File: src/rtl/generic_pipe_clr.sv
// Valid/ready pipeline of DEPTH register stages with synchronous flush.
// COLLAPSE=1 lets each stage advance independently; COLLAPSE=0 stalls the whole pipe.
module generic_pipe_clr #(
  parameter int               WIDTH       = 8,
  parameter int               DEPTH       = 2,
  parameter logic [WIDTH-1:0] RESET_VALUE = '0,
  parameter int               COLLAPSE    = 1
) (
  input  logic                       clk,
  input  logic                       rst,
  input  logic                       clr,
  input  logic                       in_valid,
  input  logic [WIDTH-1:0]           in_data,
  output logic                       in_ready,
  output logic                       out_valid,
  output logic [WIDTH-1:0]           out_data,
  input  logic                       out_ready,
  output logic [$clog2(DEPTH+1)-1:0] count
);

  localparam int CW = $clog2(DEPTH+1);

  logic [DEPTH-1:0] valid_r;
  logic [DEPTH-1:0] valid_nxt;
  logic [DEPTH-1:0] adv;
  logic [WIDTH-1:0] data_r   [DEPTH];
  logic [WIDTH-1:0] data_nxt [DEPTH];
  logic [CW-1:0]    count_r;
  logic [CW-1:0]    count_nxt;
  logic             shift;
  logic             in_ready_s;

  // Per-stage advance enables: ripple from the output side, or one global shift.
  always_comb begin : adv_calc
    logic carry;
    shift = !(valid_r[DEPTH-1] && !out_ready);
    carry = out_ready;
    adv   = '0;
    for (int i = DEPTH-1; i >= 0; i--) begin
      if (COLLAPSE != 0) begin
        adv[i] = carry;
        carry  = !valid_r[i] || carry;
      end else begin
        adv[i] = shift;
      end
    end
    if (COLLAPSE != 0) begin
      in_ready_s = (!valid_r[0] || adv[0]) && !clr;
    end else begin
      in_ready_s = shift && !clr;
    end
  end

  // Next stage contents; data registers only load when a valid item arrives.
  always_comb begin
    valid_nxt = valid_r;
    data_nxt  = data_r;
    if (clr) begin
      valid_nxt = '0;
      for (int i = 0; i < DEPTH; i++) begin
        data_nxt[i] = RESET_VALUE;
      end
    end else begin
      if (in_ready_s) begin
        valid_nxt[0] = in_valid;
        if (in_valid) begin
          data_nxt[0] = in_data;
        end else begin
          data_nxt[0] = data_r[0];
        end
      end else if (adv[0]) begin
        valid_nxt[0] = 1'b0;
      end else begin
        valid_nxt[0] = valid_r[0];
      end
      for (int i = 1; i < DEPTH; i++) begin
        if (adv[i-1]) begin
          valid_nxt[i] = valid_r[i-1];
          if (valid_r[i-1]) begin
            data_nxt[i] = data_r[i-1];
          end else begin
            data_nxt[i] = data_r[i];
          end
        end else if (adv[i]) begin
          valid_nxt[i] = 1'b0;
        end else begin
          valid_nxt[i] = valid_r[i];
        end
      end
    end
    count_nxt = '0;
    for (int i = 0; i < DEPTH; i++) begin
      count_nxt = count_nxt + CW'(valid_nxt[i]);
    end
  end

  // Stage registers and registered occupancy count.
  always_ff @(posedge clk) begin
    if (rst) begin
      valid_r <= '0;
      count_r <= '0;
      for (int i = 0; i < DEPTH; i++) begin
        data_r[i] <= RESET_VALUE;
      end
    end else begin
      valid_r <= valid_nxt;
      count_r <= count_nxt;
      for (int i = 0; i < DEPTH; i++) begin
        data_r[i] <= data_nxt[i];
      end
    end
  end

  assign in_ready  = in_ready_s;
  assign out_valid = valid_r[DEPTH-1];
  assign out_data  = data_r[DEPTH-1];
  assign count     = count_r;

endmodule

File: config.mk
export PLATFORM = asap7
export DESIGN_NAME = generic_pipe_clr
export DESIGN_NICKNAME = d
export VERILOG_FILES = /design/src/rtl/generic_pipe_clr.sv
export SDC_FILE = /design/constraint.sdc
export NUM_CORES = 1
export LEC_CHECK = 0
export BUFFER_PORTS_ARGS = -buffer_cell BUFx4_ASAP7_75t_R
export CORE_MARGIN = 1
export CORE_UTILIZATION = 48
export CORNER = WC
export DETAILED_ROUTE_END_ITERATION = 7
export GPL_ROUTABILITY_DRIVEN = 0
export HOLD_SLACK_MARGIN = 6.0
export PLACE_DENSITY = 0.76
export RECOVER_POWER = 25
export SLEW_MARGIN = 20
export SYNTH_ARGS = -nofsm -noshare
export SYNTH_HDL_FRONTEND = slang
export SYNTH_SLANG_ARGS = --single-unit
File: constraint.sdc
# times in ps, capacitances in fF
create_clock -name clk -period 330 [get_ports clk]
set_clock_uncertainty 15 [all_clocks]
set_input_delay 33 -clock clk [delete_from_list [all_inputs] [get_ports clk]]
set_output_delay 33 -clock clk [all_outputs]
set_load 0.5 [all_outputs]
File: asap7_excerpts/config.mk
# Some lines of asap7/config.mk
# A value set with ?= is a default, which the design's own settings replace.
export DONT_USE_CELLS          = *x1p*_ASAP7* *xp*_ASAP7*
export DONT_USE_CELLS          += SDF* ICG*
export MIN_ROUTING_LAYER       ?= M2
export MIN_CLK_ROUTING_LAYER   ?= M4
export MAX_ROUTING_LAYER       ?= M7
File: asap7_excerpts/tech.lef
# Some lines of asap7/lef/asap7_tech_1x_201209.lef
LAYER M1
  TYPE ROUTING ;
  DIRECTION VERTICAL ;
  PITCH 0.036 ;
  WIDTH 0.018 ;
END M1
LAYER M2
  TYPE ROUTING ;
  DIRECTION HORIZONTAL ;
  WIDTH 0.018 ;
  PITCH 0.045 0.036 ;
END M2
LAYER M3
  TYPE ROUTING ;
  DIRECTION VERTICAL ;
  PITCH 0.036 ;
  WIDTH 0.018 ;
END M3
LAYER M4
  TYPE ROUTING ;
  DIRECTION HORIZONTAL ;
  PITCH 0.048 ;
  WIDTH 0.024 ;
END M4
LAYER M5
  TYPE ROUTING ;
  DIRECTION VERTICAL ;
  PITCH 0.048 ;
  WIDTH 0.024 ;
END M5
LAYER M6
  TYPE ROUTING ;
  DIRECTION HORIZONTAL ;
  PITCH 0.064 ;
  WIDTH 0.032 ;
END M6
LAYER M7
  TYPE ROUTING ;
  DIRECTION VERTICAL ;
  PITCH 0.064 ;
  WIDTH 0.032 ;
  TYPE ROUTING ;
  DIRECTION VERTICAL ;
END M7
# Some lines of asap7/lef/asap7sc7p5t_28_R_1x_220121a.lef
SITE asap7sc7p5t
  CLASS CORE ;
  SIZE 0.054 BY 0.270 ;
END asap7sc7p5t
File: asap7_excerpts/setRC.tcl
# Some lines of asap7/setRC.tcl
# kohm/um and fF/um, for estimates until the routed wires are extracted.
set_layer_rc -layer M2 -resistance 4.62311E-02 -capacitance 1.84542E-01
set_layer_rc -layer M3 -resistance 3.63251E-02 -capacitance 1.53955E-01
set_layer_rc -layer M4 -resistance 2.03083E-02 -capacitance 1.89434E-01
set_layer_rc -layer M5 -resistance 1.93005E-02 -capacitance 1.71593E-01
set_layer_rc -layer M6 -resistance 1.18619E-02 -capacitance 1.76146E-01
set_layer_rc -layer M7 -resistance 1.25311E-02 -capacitance 1.47030E-01
set_wire_rc -signal -resistance 3.23151E-02 -capacitance 1.73323E-01
set_wire_rc -clock -resistance 5.13971E-02 -capacitance 1.44549E-01
File: asap7_excerpts/cells.lib
/* Excerpt of the cell library that the flow read, with its values unchanged. Cells: for some kinds
   of gate, the type with the most total area after synthesis of the first run. It also covers part
   of the worst setup path after synthesis of the first run. Some of that path's arcs have their
   delay table, with only the index points near the path's slews and loads. All files have the units
   and conditions of the first. Other cells, attributes and tables are omitted. */
/* asap7/lib/NLDM/asap7sc7p5t_INVBUF_RVT_SS_nldm_220122.lib.gz */
library (asap7sc7p5t_INVBUF_RVT_SS_nldm_211120) {
  delay_model : table_lookup;
  capacitive_load_unit (1,ff);
  leakage_power_unit : "1pW";
  time_unit : "1ps";
  voltage_unit : "1V";
  nom_temperature : 100;
  nom_voltage : 0.63;
  operating_conditions (PVT_0P63V_100C) {
    process : 1;
    temperature : 100;
    voltage : 0.63;
  }
  lu_table_template (delay_template_7x7_x1) {
    variable_1 : input_net_transition;
    variable_2 : total_output_net_capacitance;
  }
  cell (BUFx2_ASAP7_75t_R) {
    area : 0.0729;
    leakage_power () {
      value : 1885.9;
    }
    pin (Y) {
      direction : output;
      function : "A";
      max_capacitance : 92.16;
    }
    pin (A) {
      direction : input;
      capacitance : 0.5065;
      rise_capacitance : 0.5065;
      fall_capacitance : 0.506375;
    }
  }
  cell (BUFx6f_ASAP7_75t_R) {
    area : 0.1458;
    pin (Y) {
      direction : output;
      function : "A";
      max_capacitance : 184.32;
      timing () {
        related_pin : "A";
        timing_sense : positive_unate;
        timing_type : combinational;
        cell_rise (delay_template_7x7_x1) {
          index_1 ("20, 40");
          index_2 ("2.88, 5.76, 11.52");
          values ( \
            "26.0903, 29.8465, 36.5101", \
            "32.6793, 36.4116, 43.1712" \
          );
        }
        cell_fall (delay_template_7x7_x1) {
          index_1 ("10, 20, 40, 80");
          index_2 ("5.76, 11.52");
          values ( \
            "28.6431, 34.2268", \
            "32.1925, 37.8381", \
            "39.0962, 44.7122", \
            "49.4843, 55.4354" \
          );
        }
      }
    }
    pin (A) {
      direction : input;
      capacitance : 1.11924;
      rise_capacitance : 1.11924;
      fall_capacitance : 1.11802;
    }
  }
  cell (INVx1_ASAP7_75t_R) {
    area : 0.04374;
    leakage_power () {
      value : 707.158;
    }
    pin (Y) {
      direction : output;
      function : "!A";
      max_capacitance : 46.08;
    }
    pin (A) {
      direction : input;
      capacitance : 0.578766;
      rise_capacitance : 0.578766;
      fall_capacitance : 0.578112;
    }
  }
}
/* asap7/lib/NLDM/asap7sc7p5t_OA_RVT_SS_nldm_211120.lib.gz */
library (asap7sc7p5t_OA_RVT_SS_nldm_211120) {
  lu_table_template (delay_template_7x7_x1) {
    variable_1 : input_net_transition;
    variable_2 : total_output_net_capacitance;
  }
  cell (OA211x2_ASAP7_75t_R) {
    area : 0.11664;
    pin (Y) {
      direction : output;
      function : "(A1 * B * C) + (A2 * B * C)";
      max_capacitance : 92.16;
      timing () {
        related_pin : "A2";
        timing_sense : positive_unate;
        timing_type : combinational;
        cell_rise (delay_template_7x7_x1) {
          index_1 ("40, 80, 160");
          index_2 ("1.44, 2.88");
          values ( \
            "47.8231, 54.2805", \
            "58.3375, 64.9339", \
            "72.3161, 79.0523" \
          );
        }
      }
    }
    pin (A1) {
      direction : input;
      capacitance : 0.452518;
      rise_capacitance : 0.450054;
      fall_capacitance : 0.452518;
    }
    pin (A2) {
      direction : input;
      capacitance : 0.481403;
      rise_capacitance : 0.481403;
      fall_capacitance : 0.480953;
    }
    pin (B) {
      direction : input;
      capacitance : 0.364942;
      rise_capacitance : 0.364942;
      fall_capacitance : 0.359935;
    }
    pin (C) {
      direction : input;
      capacitance : 0.375156;
      rise_capacitance : 0.375156;
      fall_capacitance : 0.368269;
    }
  }
}
/* asap7/lib/NLDM/asap7sc7p5t_SEQ_RVT_SS_nldm_220123.lib */
library (asap7sc7p5t_SEQ_RVT_SS_nldm_220123) {
  lu_table_template (delay_template_7x7) {
    variable_1 : input_net_transition;
    variable_2 : total_output_net_capacitance;
  }
  cell (DFFHQNx1_ASAP7_75t_R) {
    area : 0.2916;
    leakage_power () {
      value : 3148.24;
    }
    pin (QN) {
      direction : output;
      function : "IQN";
      max_capacitance : 46.08;
      timing () {
        related_pin : "CLK";
        timing_sense : non_unate;
        timing_type : rising_edge;
        cell_rise (delay_template_7x7) {
          index_1 ("5, 10, 20");
          index_2 ("2.88, 5.76");
          values ( \
            "89.0468, 110.158", \
            "90.8545, 111.962", \
            "94.5251, 115.641" \
          );
        }
      }
    }
    pin (CLK) {
      direction : input;
      capacitance : 0.446638;
      rise_capacitance : 0.446567;
      fall_capacitance : 0.446638;
    }
    pin (D) {
      direction : input;
      capacitance : 0.524726;
      rise_capacitance : 0.524726;
      fall_capacitance : 0.518657;
    }
    ff (IQN,IQNN) {
      clocked_on : "CLK";
      next_state : "!D";
    }
  }
}
/* asap7/lib/NLDM/asap7sc7p5t_SIMPLE_RVT_SS_nldm_211120.lib.gz */
library (asap7sc7p5t_SIMPLE_RVT_SS_nldm_211120) {
  lu_table_template (delay_template_7x7_x1) {
    variable_1 : input_net_transition;
    variable_2 : total_output_net_capacitance;
  }
  cell (AND5x1_ASAP7_75t_R) {
    area : 0.11664;
    leakage_power () {
      value : 1223.56;
    }
    pin (Y) {
      direction : output;
      function : "(A * B * C * D * E)";
      max_capacitance : 368.64;
    }
    pin (A) {
      direction : input;
      capacitance : 0.481024;
      rise_capacitance : 0.479277;
      fall_capacitance : 0.481024;
    }
    pin (B) {
      direction : input;
      capacitance : 0.433086;
      rise_capacitance : 0.433086;
      fall_capacitance : 0.423627;
    }
    pin (C) {
      direction : input;
      capacitance : 0.431762;
      rise_capacitance : 0.431762;
      fall_capacitance : 0.420615;
    }
    pin (D) {
      direction : input;
      capacitance : 0.431474;
      rise_capacitance : 0.431474;
      fall_capacitance : 0.420947;
    }
    pin (E) {
      direction : input;
      capacitance : 0.469494;
      rise_capacitance : 0.469494;
      fall_capacitance : 0.456673;
    }
  }
  cell (NOR2x1_ASAP7_75t_R) {
    area : 0.08748;
    pin (Y) {
      direction : output;
      function : "(!A * !B)";
      max_capacitance : 46.08;
      timing () {
        related_pin : "B";
        timing_sense : negative_unate;
        timing_type : combinational;
        cell_rise (delay_template_7x7_x1) {
          index_1 ("10, 20");
          index_2 ("2.88, 5.76, 11.52");
          values ( \
            "27.5688, 45.9378, 82.7083", \
            "30.6211, 48.9933, 85.4895" \
          );
        }
      }
    }
    pin (A) {
      direction : input;
      capacitance : 0.940205;
      rise_capacitance : 0.913092;
      fall_capacitance : 0.940205;
    }
    pin (B) {
      direction : input;
      capacitance : 0.955654;
      rise_capacitance : 0.955654;
      fall_capacitance : 0.953931;
    }
  }
  cell (NOR2x2_ASAP7_75t_R) {
    area : 0.1458;
    pin (Y) {
      direction : output;
      function : "(!A * !B)";
      max_capacitance : 92.16;
      timing () {
        related_pin : "A";
        timing_sense : negative_unate;
        timing_type : combinational;
        cell_fall (delay_template_7x7_x1) {
          index_1 ("40, 80");
          index_2 ("1.44, 2.88");
          values ( \
            "23.4837, 28.217", \
            "32.3433, 38.6908" \
          );
        }
      }
    }
    pin (A) {
      direction : input;
      capacitance : 1.81013;
      rise_capacitance : 1.75854;
      fall_capacitance : 1.81013;
    }
    pin (B) {
      direction : input;
      capacitance : 1.92722;
      rise_capacitance : 1.92722;
      fall_capacitance : 1.9247;
    }
  }
}
Yosys cells after proc, flatten, opt, wreduce, memory -nomap -nowiden
Cells that the tools add are included.
{"block": "classes", "mux": 5, "add_sub_neg": 1, "n_reduce_logical": 9}
{"op": "$mux W1", "count": 4}
{"op": "$reduce_and A2 Y1", "count": 2}
{"op": "$logic_not A1 Y1", "count": 3}
{"op": "$add A1 B1 Y2", "count": 1}
{"op": "$logic_or A1 B1 Y1", "count": 2}
{"op": "$mux W2", "count": 1}
{"op": "$reduce_or A2 Y1", "count": 1}
{"op": "$logic_and A1 B1 Y1", "count": 1}
{"block": "word_totals", "wordCells": 19, "register_bits": 20, "output_inout_bits": 12, "inputBits": 13}

Logic depth before layout (Yosys ltp)
Gate-level depths: netlist of the first run.
{"block": "depth", "word_depth": 7, "ltp_mapped": 5, "depth_no_buf": 3}

Least setup slack after synthesis of the first run
No wires, ideal clock.
{"block": "synth_path", "kind": "reg2reg", "from": "register valid_r[1]", "to": "register data_r (netlist bit out_data[2])", "path_buffers": 2, "setup_slack_ps": 6.0, "setup_ps": 26.9, "t_arrival_ps": 282.1, "synth_period_minus_slack_ps": 324.0, "stages_incl_launch_ff": 6, "required_time_ps": 288.1, "path_cell_list": "DFFHQNx1 > NOR2x2 > BUFx6f > NOR2x1 > OA211x2 > BUFx6f"}
{"block": "synth_between", "elab_chain_cells": 3}
{"element": "start: declaration", "line_no": "23", "rtl": "logic [DEPTH-1:0] valid_r;"}
{"element": "start signal: assignment", "line_no": "106", "rtl": "valid_r <= valid_nxt;"}
{"element": "$logic_not A1 Y1", "line_no": "42", "rtl": "carry = !valid_r[i] || carry;"}
{"element": "$logic_or A1 B1 Y1", "line_no": "42"}
{"element": "$reduce_and A2 Y1 (no source line)"}
{"element": "end signal: indexed assignment", "line_no": "109", "rtl": "data_r[i] <= data_nxt[i];"}
{"element": "end: declaration", "line_no": "26", "rtl": "logic [WIDTH-1:0] data_r [DEPTH];"}
No other way between the ends.
A chain may end at the register's enable or synchronous reset.

Worst setup path after layout of the first run
{"block": "layout_path", "from": "register valid_r[0]", "to": "output port in_ready"}
{"block": "layout_between", "elab_chain_cells": 3}
{"element": "$logic_not A1 Y1", "line_no": "48", "rtl": "in_ready_s = (!valid_r[0] || adv[0]) && !clr;"}
{"element": "$logic_or A1 B1 Y1", "line_no": "48"}
{"element": "$logic_and A1 B1 Y1", "line_no": "48"}
{"element": "end: declaration", "line_no": "14", "rtl": "output logic in_ready,"}
No other way between the ends.

The excerpt's cells in the synthesized netlist of the first run
{"lib_cell": "DFFHQNx1", "count": 20, "area_um2": 5.832}
{"lib_cell": "BUFx2", "count": 14, "area_um2": 1.021}
{"lib_cell": "INVx1", "count": 22, "area_um2": 0.962}
{"lib_cell": "AND5x1", "count": 8, "area_um2": 0.933}
{"lib_cell": "OA211x2", "count": 8, "area_um2": 0.933}
{"lib_cell": "BUFx6f", "count": 6, "area_um2": 0.875}
{"lib_cell": "NOR2x2", "count": 2, "area_um2": 0.292}
{"lib_cell": "NOR2x1", "count": 1, "area_um2": 0.087}
{"lib_cell": "types not in the excerpt (10)", "count": 37, "area_um2": 3.572}
{"lib_cell": "total", "count": 118, "area_um2": 14.507}

Slew, load and delay along the worst setup path after synthesis of the first run
No wires, ideal clock.
{"block": "synth_launch", "kind": "reg2reg", "launch_clock_arrival_ps": 0.0}
{"lib_cell": "DFFHQNx1", "arc": "CLK->QN", "edge_in_out": "rise->rise", "in_slew_ps": 0.0, "load_fF": 4.00, "cell_delay_ps": 95.5, "out_arrival_ps": 95.5}
{"lib_cell": "NOR2x2", "arc": "A->Y", "edge_in_out": "rise->fall", "in_slew_ps": 73.8, "load_fF": 2.65, "cell_delay_ps": 36.1, "out_arrival_ps": 131.6}
{"lib_cell": "BUFx6f", "arc": "A->Y", "edge_in_out": "fall->fall", "in_slew_ps": 35.6, "load_fF": 5.86, "cell_delay_ps": 37.7, "out_arrival_ps": 169.3}
{"lib_cell": "NOR2x1", "arc": "B->Y", "edge_in_out": "fall->rise", "in_slew_ps": 17.6, "load_fF": 3.85, "cell_delay_ps": 36.1, "out_arrival_ps": 205.4}
{"lib_cell": "OA211x2", "arc": "A2->Y", "edge_in_out": "rise->rise", "in_slew_ps": 66.4, "load_fF": 1.12, "cell_delay_ps": 53.3, "out_arrival_ps": 258.7}
{"lib_cell": "BUFx6f", "arc": "A->Y", "edge_in_out": "rise->rise", "in_slew_ps": 21.3, "load_fF": 0.52, "cell_delay_ps": 23.4, "out_arrival_ps": 282.1}
{"block": "synth_capture", "t_arrival_ps": 282.1, "required_time_ps": 288.1, "setup_slack_ps": 6.0}

==> results of run 1 <==
## sequential cells by signal, indices dropped and copies added, names as in the netlist
register  cells
valid_r       2
count         2
out_data      8
data_r        8
## cell usage after synthesis, types with 2 or more instances
master,count
AO21x1,7
AND5x1,8
DFFHQNx1,20
OA21x2,4
OR3x1,10
NOR2x2,2
INVx1,22
BUFx2,14
BUFx6f,6
AND2x2,10
OA211x2,8
## placed cells by master, fill, tap and decap left out
master    count
OA211x2       8
AND2x2        9
AND5x1        8
OR2x2         1
BUFx4        23
BUFx6f        1
AOI211x1      1
OR3x1         9
AND2x4        1
AO21x1        7
OR3x2         1
INVx1        22
BUFx2        10
NOR2x2        3
BUFx4f        1
AO21x2        1
XNOR2x2       1
OA21x2        4
DFFHQNx1     20
NOR3x1        1
## stage by stage
stage	utilization [%]	cells	setup TNS [ps]	hold slack (ps)
floorplan	-	118	0	35.2
global placement	55.0	162	0	71.1
detailed placement	55.0	162	0	71.4
CTS	57.7	172	0	9.01
global route	58.2	172	-5.05	6.07
finish	58.2	172	0	9.86
## what timing repair did
item	CTS	global route
gates resized for setup	2	3
setup endpoints to repair	1	9
endpoints found under the hold margin	2	0
hold buffers	3	0
setup buffers	3	0
pin swaps	1	1
## cells by family (layout without fill, tap and decap cells)
logic type	Yosys count	count (layout)
simple gates	33	33
compound gates	21	21
xor+xnor	1	1
flops	20	20
buf+inv	43	57
## layout make-up
class | count | area (µm²) | area share [%]
clock buffers | 4 | 0.335 | 1.96
inverters | 22 | 0.962 | 5.62
multi-input cells | 55 | 5.83 | 34.0
flip-flops and latches | 20 | 5.83 | 34.0
well taps | 40 | 1.17 | 6.81
repair buffers | 31 | 3.00 | 17.5
## power breakdown
group          total, mW  switching, mW  internal (mW)
logic             0.0137        0.00574        0.00780
clock network     0.0286         0.0170         0.0116
registers         0.0582       0.000389         0.0578
total              0.101         0.0231         0.0772
## critical path, delay by kind of cell, from the launching register on
kind / cells / cell delay (ps)
simple gates: 2 / 94
flops: 1 / 91
buf+inv: 1 / 24
## metal layers
metal / vias up / part of all wire, %
M7: - / 0
M6: 0 / 0
M5: 0 / 3.7
M4: 10 / 9.7
M3: 45 / 47
M2: 485 / 39
M1: 403 / -
## worst max-delay path by stage
| stage | startpoint | end | slack (ps) | cells after the start |
|---|---|---|---|---|
| after floorplan | valid_r[1] | out_data[2] | 6 | 5 |
| after global placement | valid_r[1] | out_data[7] | 17 | 3 |
| after detailed placement | valid_r[1] | out_data[7] | 15 | 3 |
| after CTS | valid_r[1] | in_ready | 3 | 3 |
| after global routing | valid_r[1] | in_ready | -5 | 3 |
| final | valid_r[0] | in_ready | 5 | 3 |
==> flow_summary.ini, run 1 <==
[status]
status = finished, final reports clean

[floorplanning]
die_area_um2 = 56.2
io_pins = 25
row_count = 20
die_h_um = 7.50
start_util_pct = 49.3
die_w_um = 7.50
core_area_um2 = 29.5

[synth]
yosys_most_used_dff = DFFHQNx1
synth-simple-area-share_pct = 22.8
synth_comb_area_leader = simple AND/OR/NAND/NOR gates
ys_types = 18
yosys.area_share.xor_xnor_pct = 1.11
synth_cells = 118
yosys.area.top_type_share_pct = 40.2
synth_area_leader_cell = DFFHQNx1
async_flop_share_pct = 0
ys_seq_elements = 20
ys_top_cells_by_area = DFFHQNx1 40%, BUFx2 7.0%, INVx1 6.6%
synth_seq_area_share_pct = 40.2
syn_area_per_cell_um2 = 0.123
synth_compound_area_share_pct = 15.4
ys_warn_count = 1
synthAdderAreaFrac_pct = 0
syn_area_um2 = 14.5
synth.net_count = 131

[route]
vias = 943
wl_per_cell_um = 1.26
antenna_left = 0
wl_um = 217
m4_wirelength_um = 21
wl_m2_um = 85
wl_m3_um = 101
avgViaCountPerCell = 5.48
dr.pass1.iters = 4
drc = 0
drtIter0Drc = 8

[global_routing]
grt_pass1_wl_um = 379
grt_max_degree = 28
gr-usage-m3_pct = 9.08
grt_pass1_vias = 930
grt_use_m4_pct = 2.32
gr-usage-m2_pct = 11.5
grt_usage_pct = 5.17
grt-ovfl-total = 0
top_usage_layer = M2

[critical_path]
critPathSlowestCell = DFFHQNx1
criticalPathCategory = register to output port
critPathMaxFanout = 2
timing.rr.end = count[1]
start_kind = register
end_kind = output port
reg2reg_depth = 5
crit-reg2reg-launch = valid_r[0]
reg2reg_setup_slack_ps = 17
worstPathArrival_ps = 277
crit_path_cell_trace = OR3x2 -> AND2x4 -> BUFx6f
critPathMaxStageDelay_ps = 91
worstPathRequired_ps = 282

[timing]
maxSlewViolCount = 0
fin_crit_sh_pct = 98.6
setup_slack_ps = 4.61
max_freq_mhz = 3070
hold_violations = 0
max-slew-margin-rel_pct = 62.1
rsz0062_at_grt = true
worst_pin_slew_ps = 121
finalCriticalPeriod_ps = 325
finalSetupViolCount = 0

[clock_network]
clockRootBuffer = BUFx2
insertion_delay_ps = 69
clockBufferDepth = 2
cts_made_buffers = 3
cts_sinks = 20
h-tree-depth = 1
clkTransAtPathRegs_ps = 53
cts_tree = done

[placed_design]
place_ws_ps = 15.1
place_area_um2 = 16.2
dp_hpwl_um = 159
port_buffers = 24

[min_path]
min_from = out_ready
holdPathStages = 3
min_path_type = input port to register
whs_endpoint = valid_r[0]

[layout]
nNetsFinal = 146
fillers = 174
diodes = 0
drive_gt1_share_pct = 48.5
stdcell_area_um2 = 17.1
synthToLayoutAreaGrowth_pct = 18.1

[power_and_ir_drop]
pwr_density_cell_mw_per_mm2 = 5870
ir_drop_mv = 3.21
p_leak_nw = 241
total_power_mw = 0.101

[run]
max_cap_viol_count = 0
No activity file was read; power rests on OpenSTA's default activity.
==> inputs of run 2 (changes only) <==
- CORE_UTILIZATION: 48 -> 40
- PLACE_DENSITY: 0.76 -> default
- SLEW_MARGIN: 20 -> default
- clock period: 330 -> 380 ps (I/O delays scaled with it)
==> run 2 against run 1 <==
Net effect:
- sequential share of layout area increased by 0.47 points
- clock power fell by 21%
- via count is 5.0% lower
- hold slack worse by 0.26 ps
- core utilization shrank 11 points
- die area grew 14%
- wire length increased by 1.4%
- count of clock-buffer cells in the layout down 1
- final area down 1.4%
- setup slack better by 11 ps
- combinational power is 17% lower
==> flow_summary.ini, run 2 (same netlist as run 1, synthesis figures left out) <==
[timing]
finalSetupViolCount = 0
finalCriticalPeriod_ps = 364
fin_crit_sh_pct = 95.9
max-slew-margin-rel_pct = 62.2
rsz0062_at_grt = false
worst_pin_slew_ps = 121
setup_tns_ps = 0
hold_violations = 0
max_freq_mhz = 2740
maxSlewViolCount = 0

[clock_network]
cts_tree = done
insertion_delay_ps = 70
clockRootBuffer = BUFx2
clkTransAtPathRegs_ps = 57
h-tree-depth = 1
cts_made_buffers = 3
clockBufferDepth = 2
cts_sinks = 20

[route]
drc = 0
wl_m2_um = 102
dr.pass1.iters = 3
antenna_left = 0
wl_per_cell_um = 1.26
wl_m3_um = 92
route.top_layer_used = M5
vias = 896
m4_wirelength_um = 14
drtIter0Drc = 37
avgViaCountPerCell = 5.15
wl_um = 220

[layout]
synthToLayoutAreaGrowth_pct = 16.5
stdcell_count = 174
diodes = 0
layout_common_cells = 24 x BUFx4, 22 x INVx1, 20 x DFFHQNx1
drive_gt1_share_pct = 46.9
nNetsFinal = 144
final_common_cell = BUFx4

[min_path]
holdPathStages = 2
min_from = in_valid
min_path_type = input port to register
whs_endpoint = valid_r[0]

[critical_path]
cp_num_buf_inv = 1
reg2reg_setup_slack_ps = 51
reg2reg_depth = 4
crit_path_cell_trace = OR3x2 -> AND2x2 -> BUFx4
critPathSlowestCell = DFFHQNx1
critPathMaxStageDelay_ps = 92
start_kind = register
end_kind = output port
critPathMaxFanout = 9
critPathTopFamily = simple AND/OR/NAND/NOR gates
crit-reg2reg-launch = valid_r[0]
criticalPathCategory = register to output port
worstPathArrival_ps = 311
worstPathRequired_ps = 327
timing.rr.end = out_data[0]

[global_routing]
grt_usage_pct = 4.59
grt_pass1_vias = 892
grt_max_degree = 28
grt_pass1_wl_um = 387
grt-ovfl-total = 0

[floorplanning]
die_area_um2 = 64.4
start_util_pct = 40.7
core_area_um2 = 35.6
die_w_um = 8.02
die_h_um = 8.02
io_pins = 25
row_count = 22

[power_and_ir_drop]
intPower_mw = 0.0639
p_clk_share_pct = 26.6
pwr_density_cell_mw_per_mm2 = 5000
switching_share_pct = 24.1
p_sw_mw = 0.0204
ir_drop_mv = 1.46
p_leak_nw = 234
p_seq_share_pct = 59.9
power_frac_comb_pct = 13.5

[placed_design]
post-place-cells = 166
dp_hpwl_um = 170
port_buffers = 24

[run]
max_cap_viol_count = 0

[status]
status = finished, final reports clean
run 2: changes by cell type in the layout (fill, tap and decap cells not counted), sizes merged:
cell	previous run	this run
BUF	35	32
INV	22	23
run 2: cell type report:
cell class | instances | area [µm²]
clock inverters | 1 | 0.0729
fillers | 212 | 18.7
clock buffers | 3 | 0.219
repair buffers | 29 | 2.81
flip-flops and latches | 20 | 5.83
inverters | 22 | 0.962
well taps | 44 | 1.28
multi-input cells | 55 | 5.72
run 2: worst max path at each step:
stage	startpoint	end	slack, ps	depth (start not counted)
after floorplan	valid_r[1]	out_data[2]	56	5
after global placement	valid_r[1]	out_data[3]	65	3
after detailed placement	valid_r[1]	out_data[0]	62	3
after CTS	valid_r[1]	in_ready	9	3
after global routing	valid_r[1]	in_ready	3	3
final	valid_r[1]	in_ready	16	3
run 2: repair_timing:
action,CTS,global route
hold buffers,2,0
setup buffers,2,0
gates resized for setup,0,1
setup endpoints to repair,1,1
hold endpoints to repair,1,0
run 2: through the flow:
stage               utilization (%)  worst slack (ps)  power (mW)  cell area, µm²  hold WS, ps
floorplan                         -              56.0      0.0605            14.5         40.2
finish                         47.5              15.6      0.0846            16.9         9.60
CTS                            47.4              8.81      0.0855            16.9         7.17
global route                   47.5              2.53      0.0874            16.9         6.72
global placement               45.8              64.5      0.0638            16.3         76.6
detailed placement             45.8              62.3      0.0639            16.3         76.2
run 2: metal layers:
layer,up-vias,track usage (%)
M1,399,-
M2,453,9.94
M3,32,8.21
M4,12,1.95
M5,0,2.58
M6,0,0
M7,-,0
run 2: power by group through the flow:
stage	Clock, mW	Combinational, mW	Sequential (mW)
finish	0.0225	0.0114	0.0506
global route	0.0246	0.0121	0.0507
CTS	0.0232	0.0116	0.0506
detailed placement	0	0.0110	0.0529
global placement	0	0.0109	0.0529
floorplan	0	0.00763	0.0529
==> inputs of run 3 (changes only) <==
- BUFFER_PORTS_ARGS: -buffer_cell BUFx4_ASAP7_75t_R -> -buffer_cell BUFx2_ASAP7_75t_R
- PLACE_DENSITY: default -> 0.74
==> run 3 against run 2 <==
Net effect:
- sequential power hardly changed
- first-iteration DRC count fell by 76%
- clock power barely moved
- global-route usage fell by 0.066 points
- hold slack better by 5.4 ps
- sequential cell count stayed put
- maximum frequency shrank 0.46%
- final area decreased by 0.69%
- sequential share of layout area is 0.24 points higher
- via count up 4.6%
- critical path type unchanged
==> flow_summary.ini, run 3 (same netlist as run 1, synthesis figures left out) <==
[layout]
layout_common_cells = 40 x BUFx2, 22 x INVx1, 20 x DFFHQNx1
fillers = 188
diodes = 0
nNetsFinal = 152
final_common_cell = BUFx2
synthToLayoutAreaGrowth_pct = 15.7
drive_gt1_share_pct = 50.0
stdcell_count = 182

[clock_network]
insertion_delay_ps = 68
clockBufferDepth = 2
h-tree-depth = 1
cts_sinks = 20
cts_tree = done
clkTransAtPathRegs_ps = 53
clockRootBuffer = BUFx2
cts_made_buffers = 3

[placed_design]
post-place-cells = 166
dp_hpwl_um = 173
port_buffers = 24

[route]
antenna_left = 0
avgViaCountPerCell = 5.15
wl_per_cell_um = 1.20
vias = 937
drc = 0
wl_um = 218
dr.pass1.iters = 2
drtIter0Drc = 9

[critical_path]
worstPathRequired_ps = 327
worstPathArrival_ps = 313
critPathTopFamily = simple AND/OR/NAND/NOR gates
crit_path_cell_trace = OR3x2 -> AND2x2 -> BUFx2
start_kind = register
cp_num_buf_inv = 1
criticalPathCategory = register to output port
end_kind = output port
critPathMaxFanout = 9
critPathMaxStageDelay_ps = 102
critPathSlowestCell = DFFHQNx1

[timing]
fin_crit_sh_pct = 96.3
max_freq_mhz = 2730
setup_tns_ps = 0
max-slew-margin-rel_pct = 64.2
finalCriticalPeriod_ps = 366
hold_slack_ps = 15.0
maxSlewViolCount = 0
worst_pin_slew_ps = 115
finalSetupViolCount = 0
rsz0062_at_grt = false
hold_violations = 0

[floorplanning]
start_util_pct = 40.7
row_count = 22
core_area_um2 = 35.6
die_area_um2 = 64.4
io_pins = 25
die_h_um = 8.02
die_w_um = 8.02

[global_routing]
grt_pass1_wl_um = 381
grt_usage_pct = 4.53
grt_max_degree = 28
grt_pass1_vias = 911
grt-ovfl-total = 0

[status]
status = finished, final reports clean

[power_and_ir_drop]
p_leak_nw = 212
ir_drop_mv = 1.65
intPower_mw = 0.0633
power_frac_comb_pct = 13.1
p_seq_share_pct = 60.3
pwr_density_cell_mw_per_mm2 = 5000
switching_share_pct = 24.3
p_clk_share_pct = 26.6
p_sw_mw = 0.0204

[min_path]
min_path_type = input port to register

[run]
max_cap_viol_count = 0
## run 3: metal layers
layer	global-route usage (%)	vias to the layer above	wire, µm
M7	0	-	0
M6	0	0	0
M3	8.70	36	102
M5	2.12	0	7
M4	2.14	10	21
M2	9.26	476	86
M1	-	415	-
## run 3: cell type report
cell class	instances	area (µm²)	share of cell area, %
inverters	22	0.962	5.73
well taps	44	1.28	7.65
multi-input cells	55	5.72	34.1
clock buffers	3	0.219	1.30
flip-flops and latches	20	5.83	34.8
repair buffers	37	2.70	16.1
clock inverters	1	0.0729	0.434
## run 3: worst paths after layout
kind / from / to / slack [ps] / cells after the start
setup reg to reg: valid_r[1] / out_data[7] / 66 / 4
hold / removal: out_ready / valid_r[0] / 15 / 3
hold reg to reg: out_data[4] / out_data[4] / 98 / 2
setup / recovery: valid_r[0] / in_ready / 14 / 3
## run 3: tightest hold or removal path: cells and delay by family
family          cells  cell delay (ps)
compound gates      1               37
buf+inv             1               27
simple gates        1               25
## run 3: power groups by stage
stage          combinational, mW  sequential, mW  clock (mW)
2_1_floorplan            0.00763          0.0529           0
3_3_place_gp             0.00935          0.0528           0
3_5_place_dp             0.00951          0.0529           0
4_1_cts                   0.0111          0.0507      0.0228
5_1_grt                   0.0117          0.0507      0.0243
6_report                  0.0110          0.0506      0.0223
## run 3: metrics by stage
| step | util (%) | power [mW] | instance area [µm²] | setup slack (ps) |
|---|---|---|---|---|
| floorplan | - | 0.0605 | 14.5 | 56.0 |
| global placement | 43.8 | 0.0622 | 15.6 | 77.3 |
| detailed placement | 43.8 | 0.0624 | 15.6 | 69.3 |
| CTS | 47.1 | 0.0845 | 16.8 | 7.49 |
| global route | 47.1 | 0.0867 | 16.8 | 3.76 |
| finish | 47.1 | 0.0839 | 16.8 | 13.9 |
## run 3: what timing repair did
item | 4_1_cts | 5_1_grt
resized for setup | 0 | 1
setup buffers | 1 | 0
hold buffers | 11 | 0
setup endpoints to repair | 1 | 1
endpoints found under the hold margin | 10 | 0
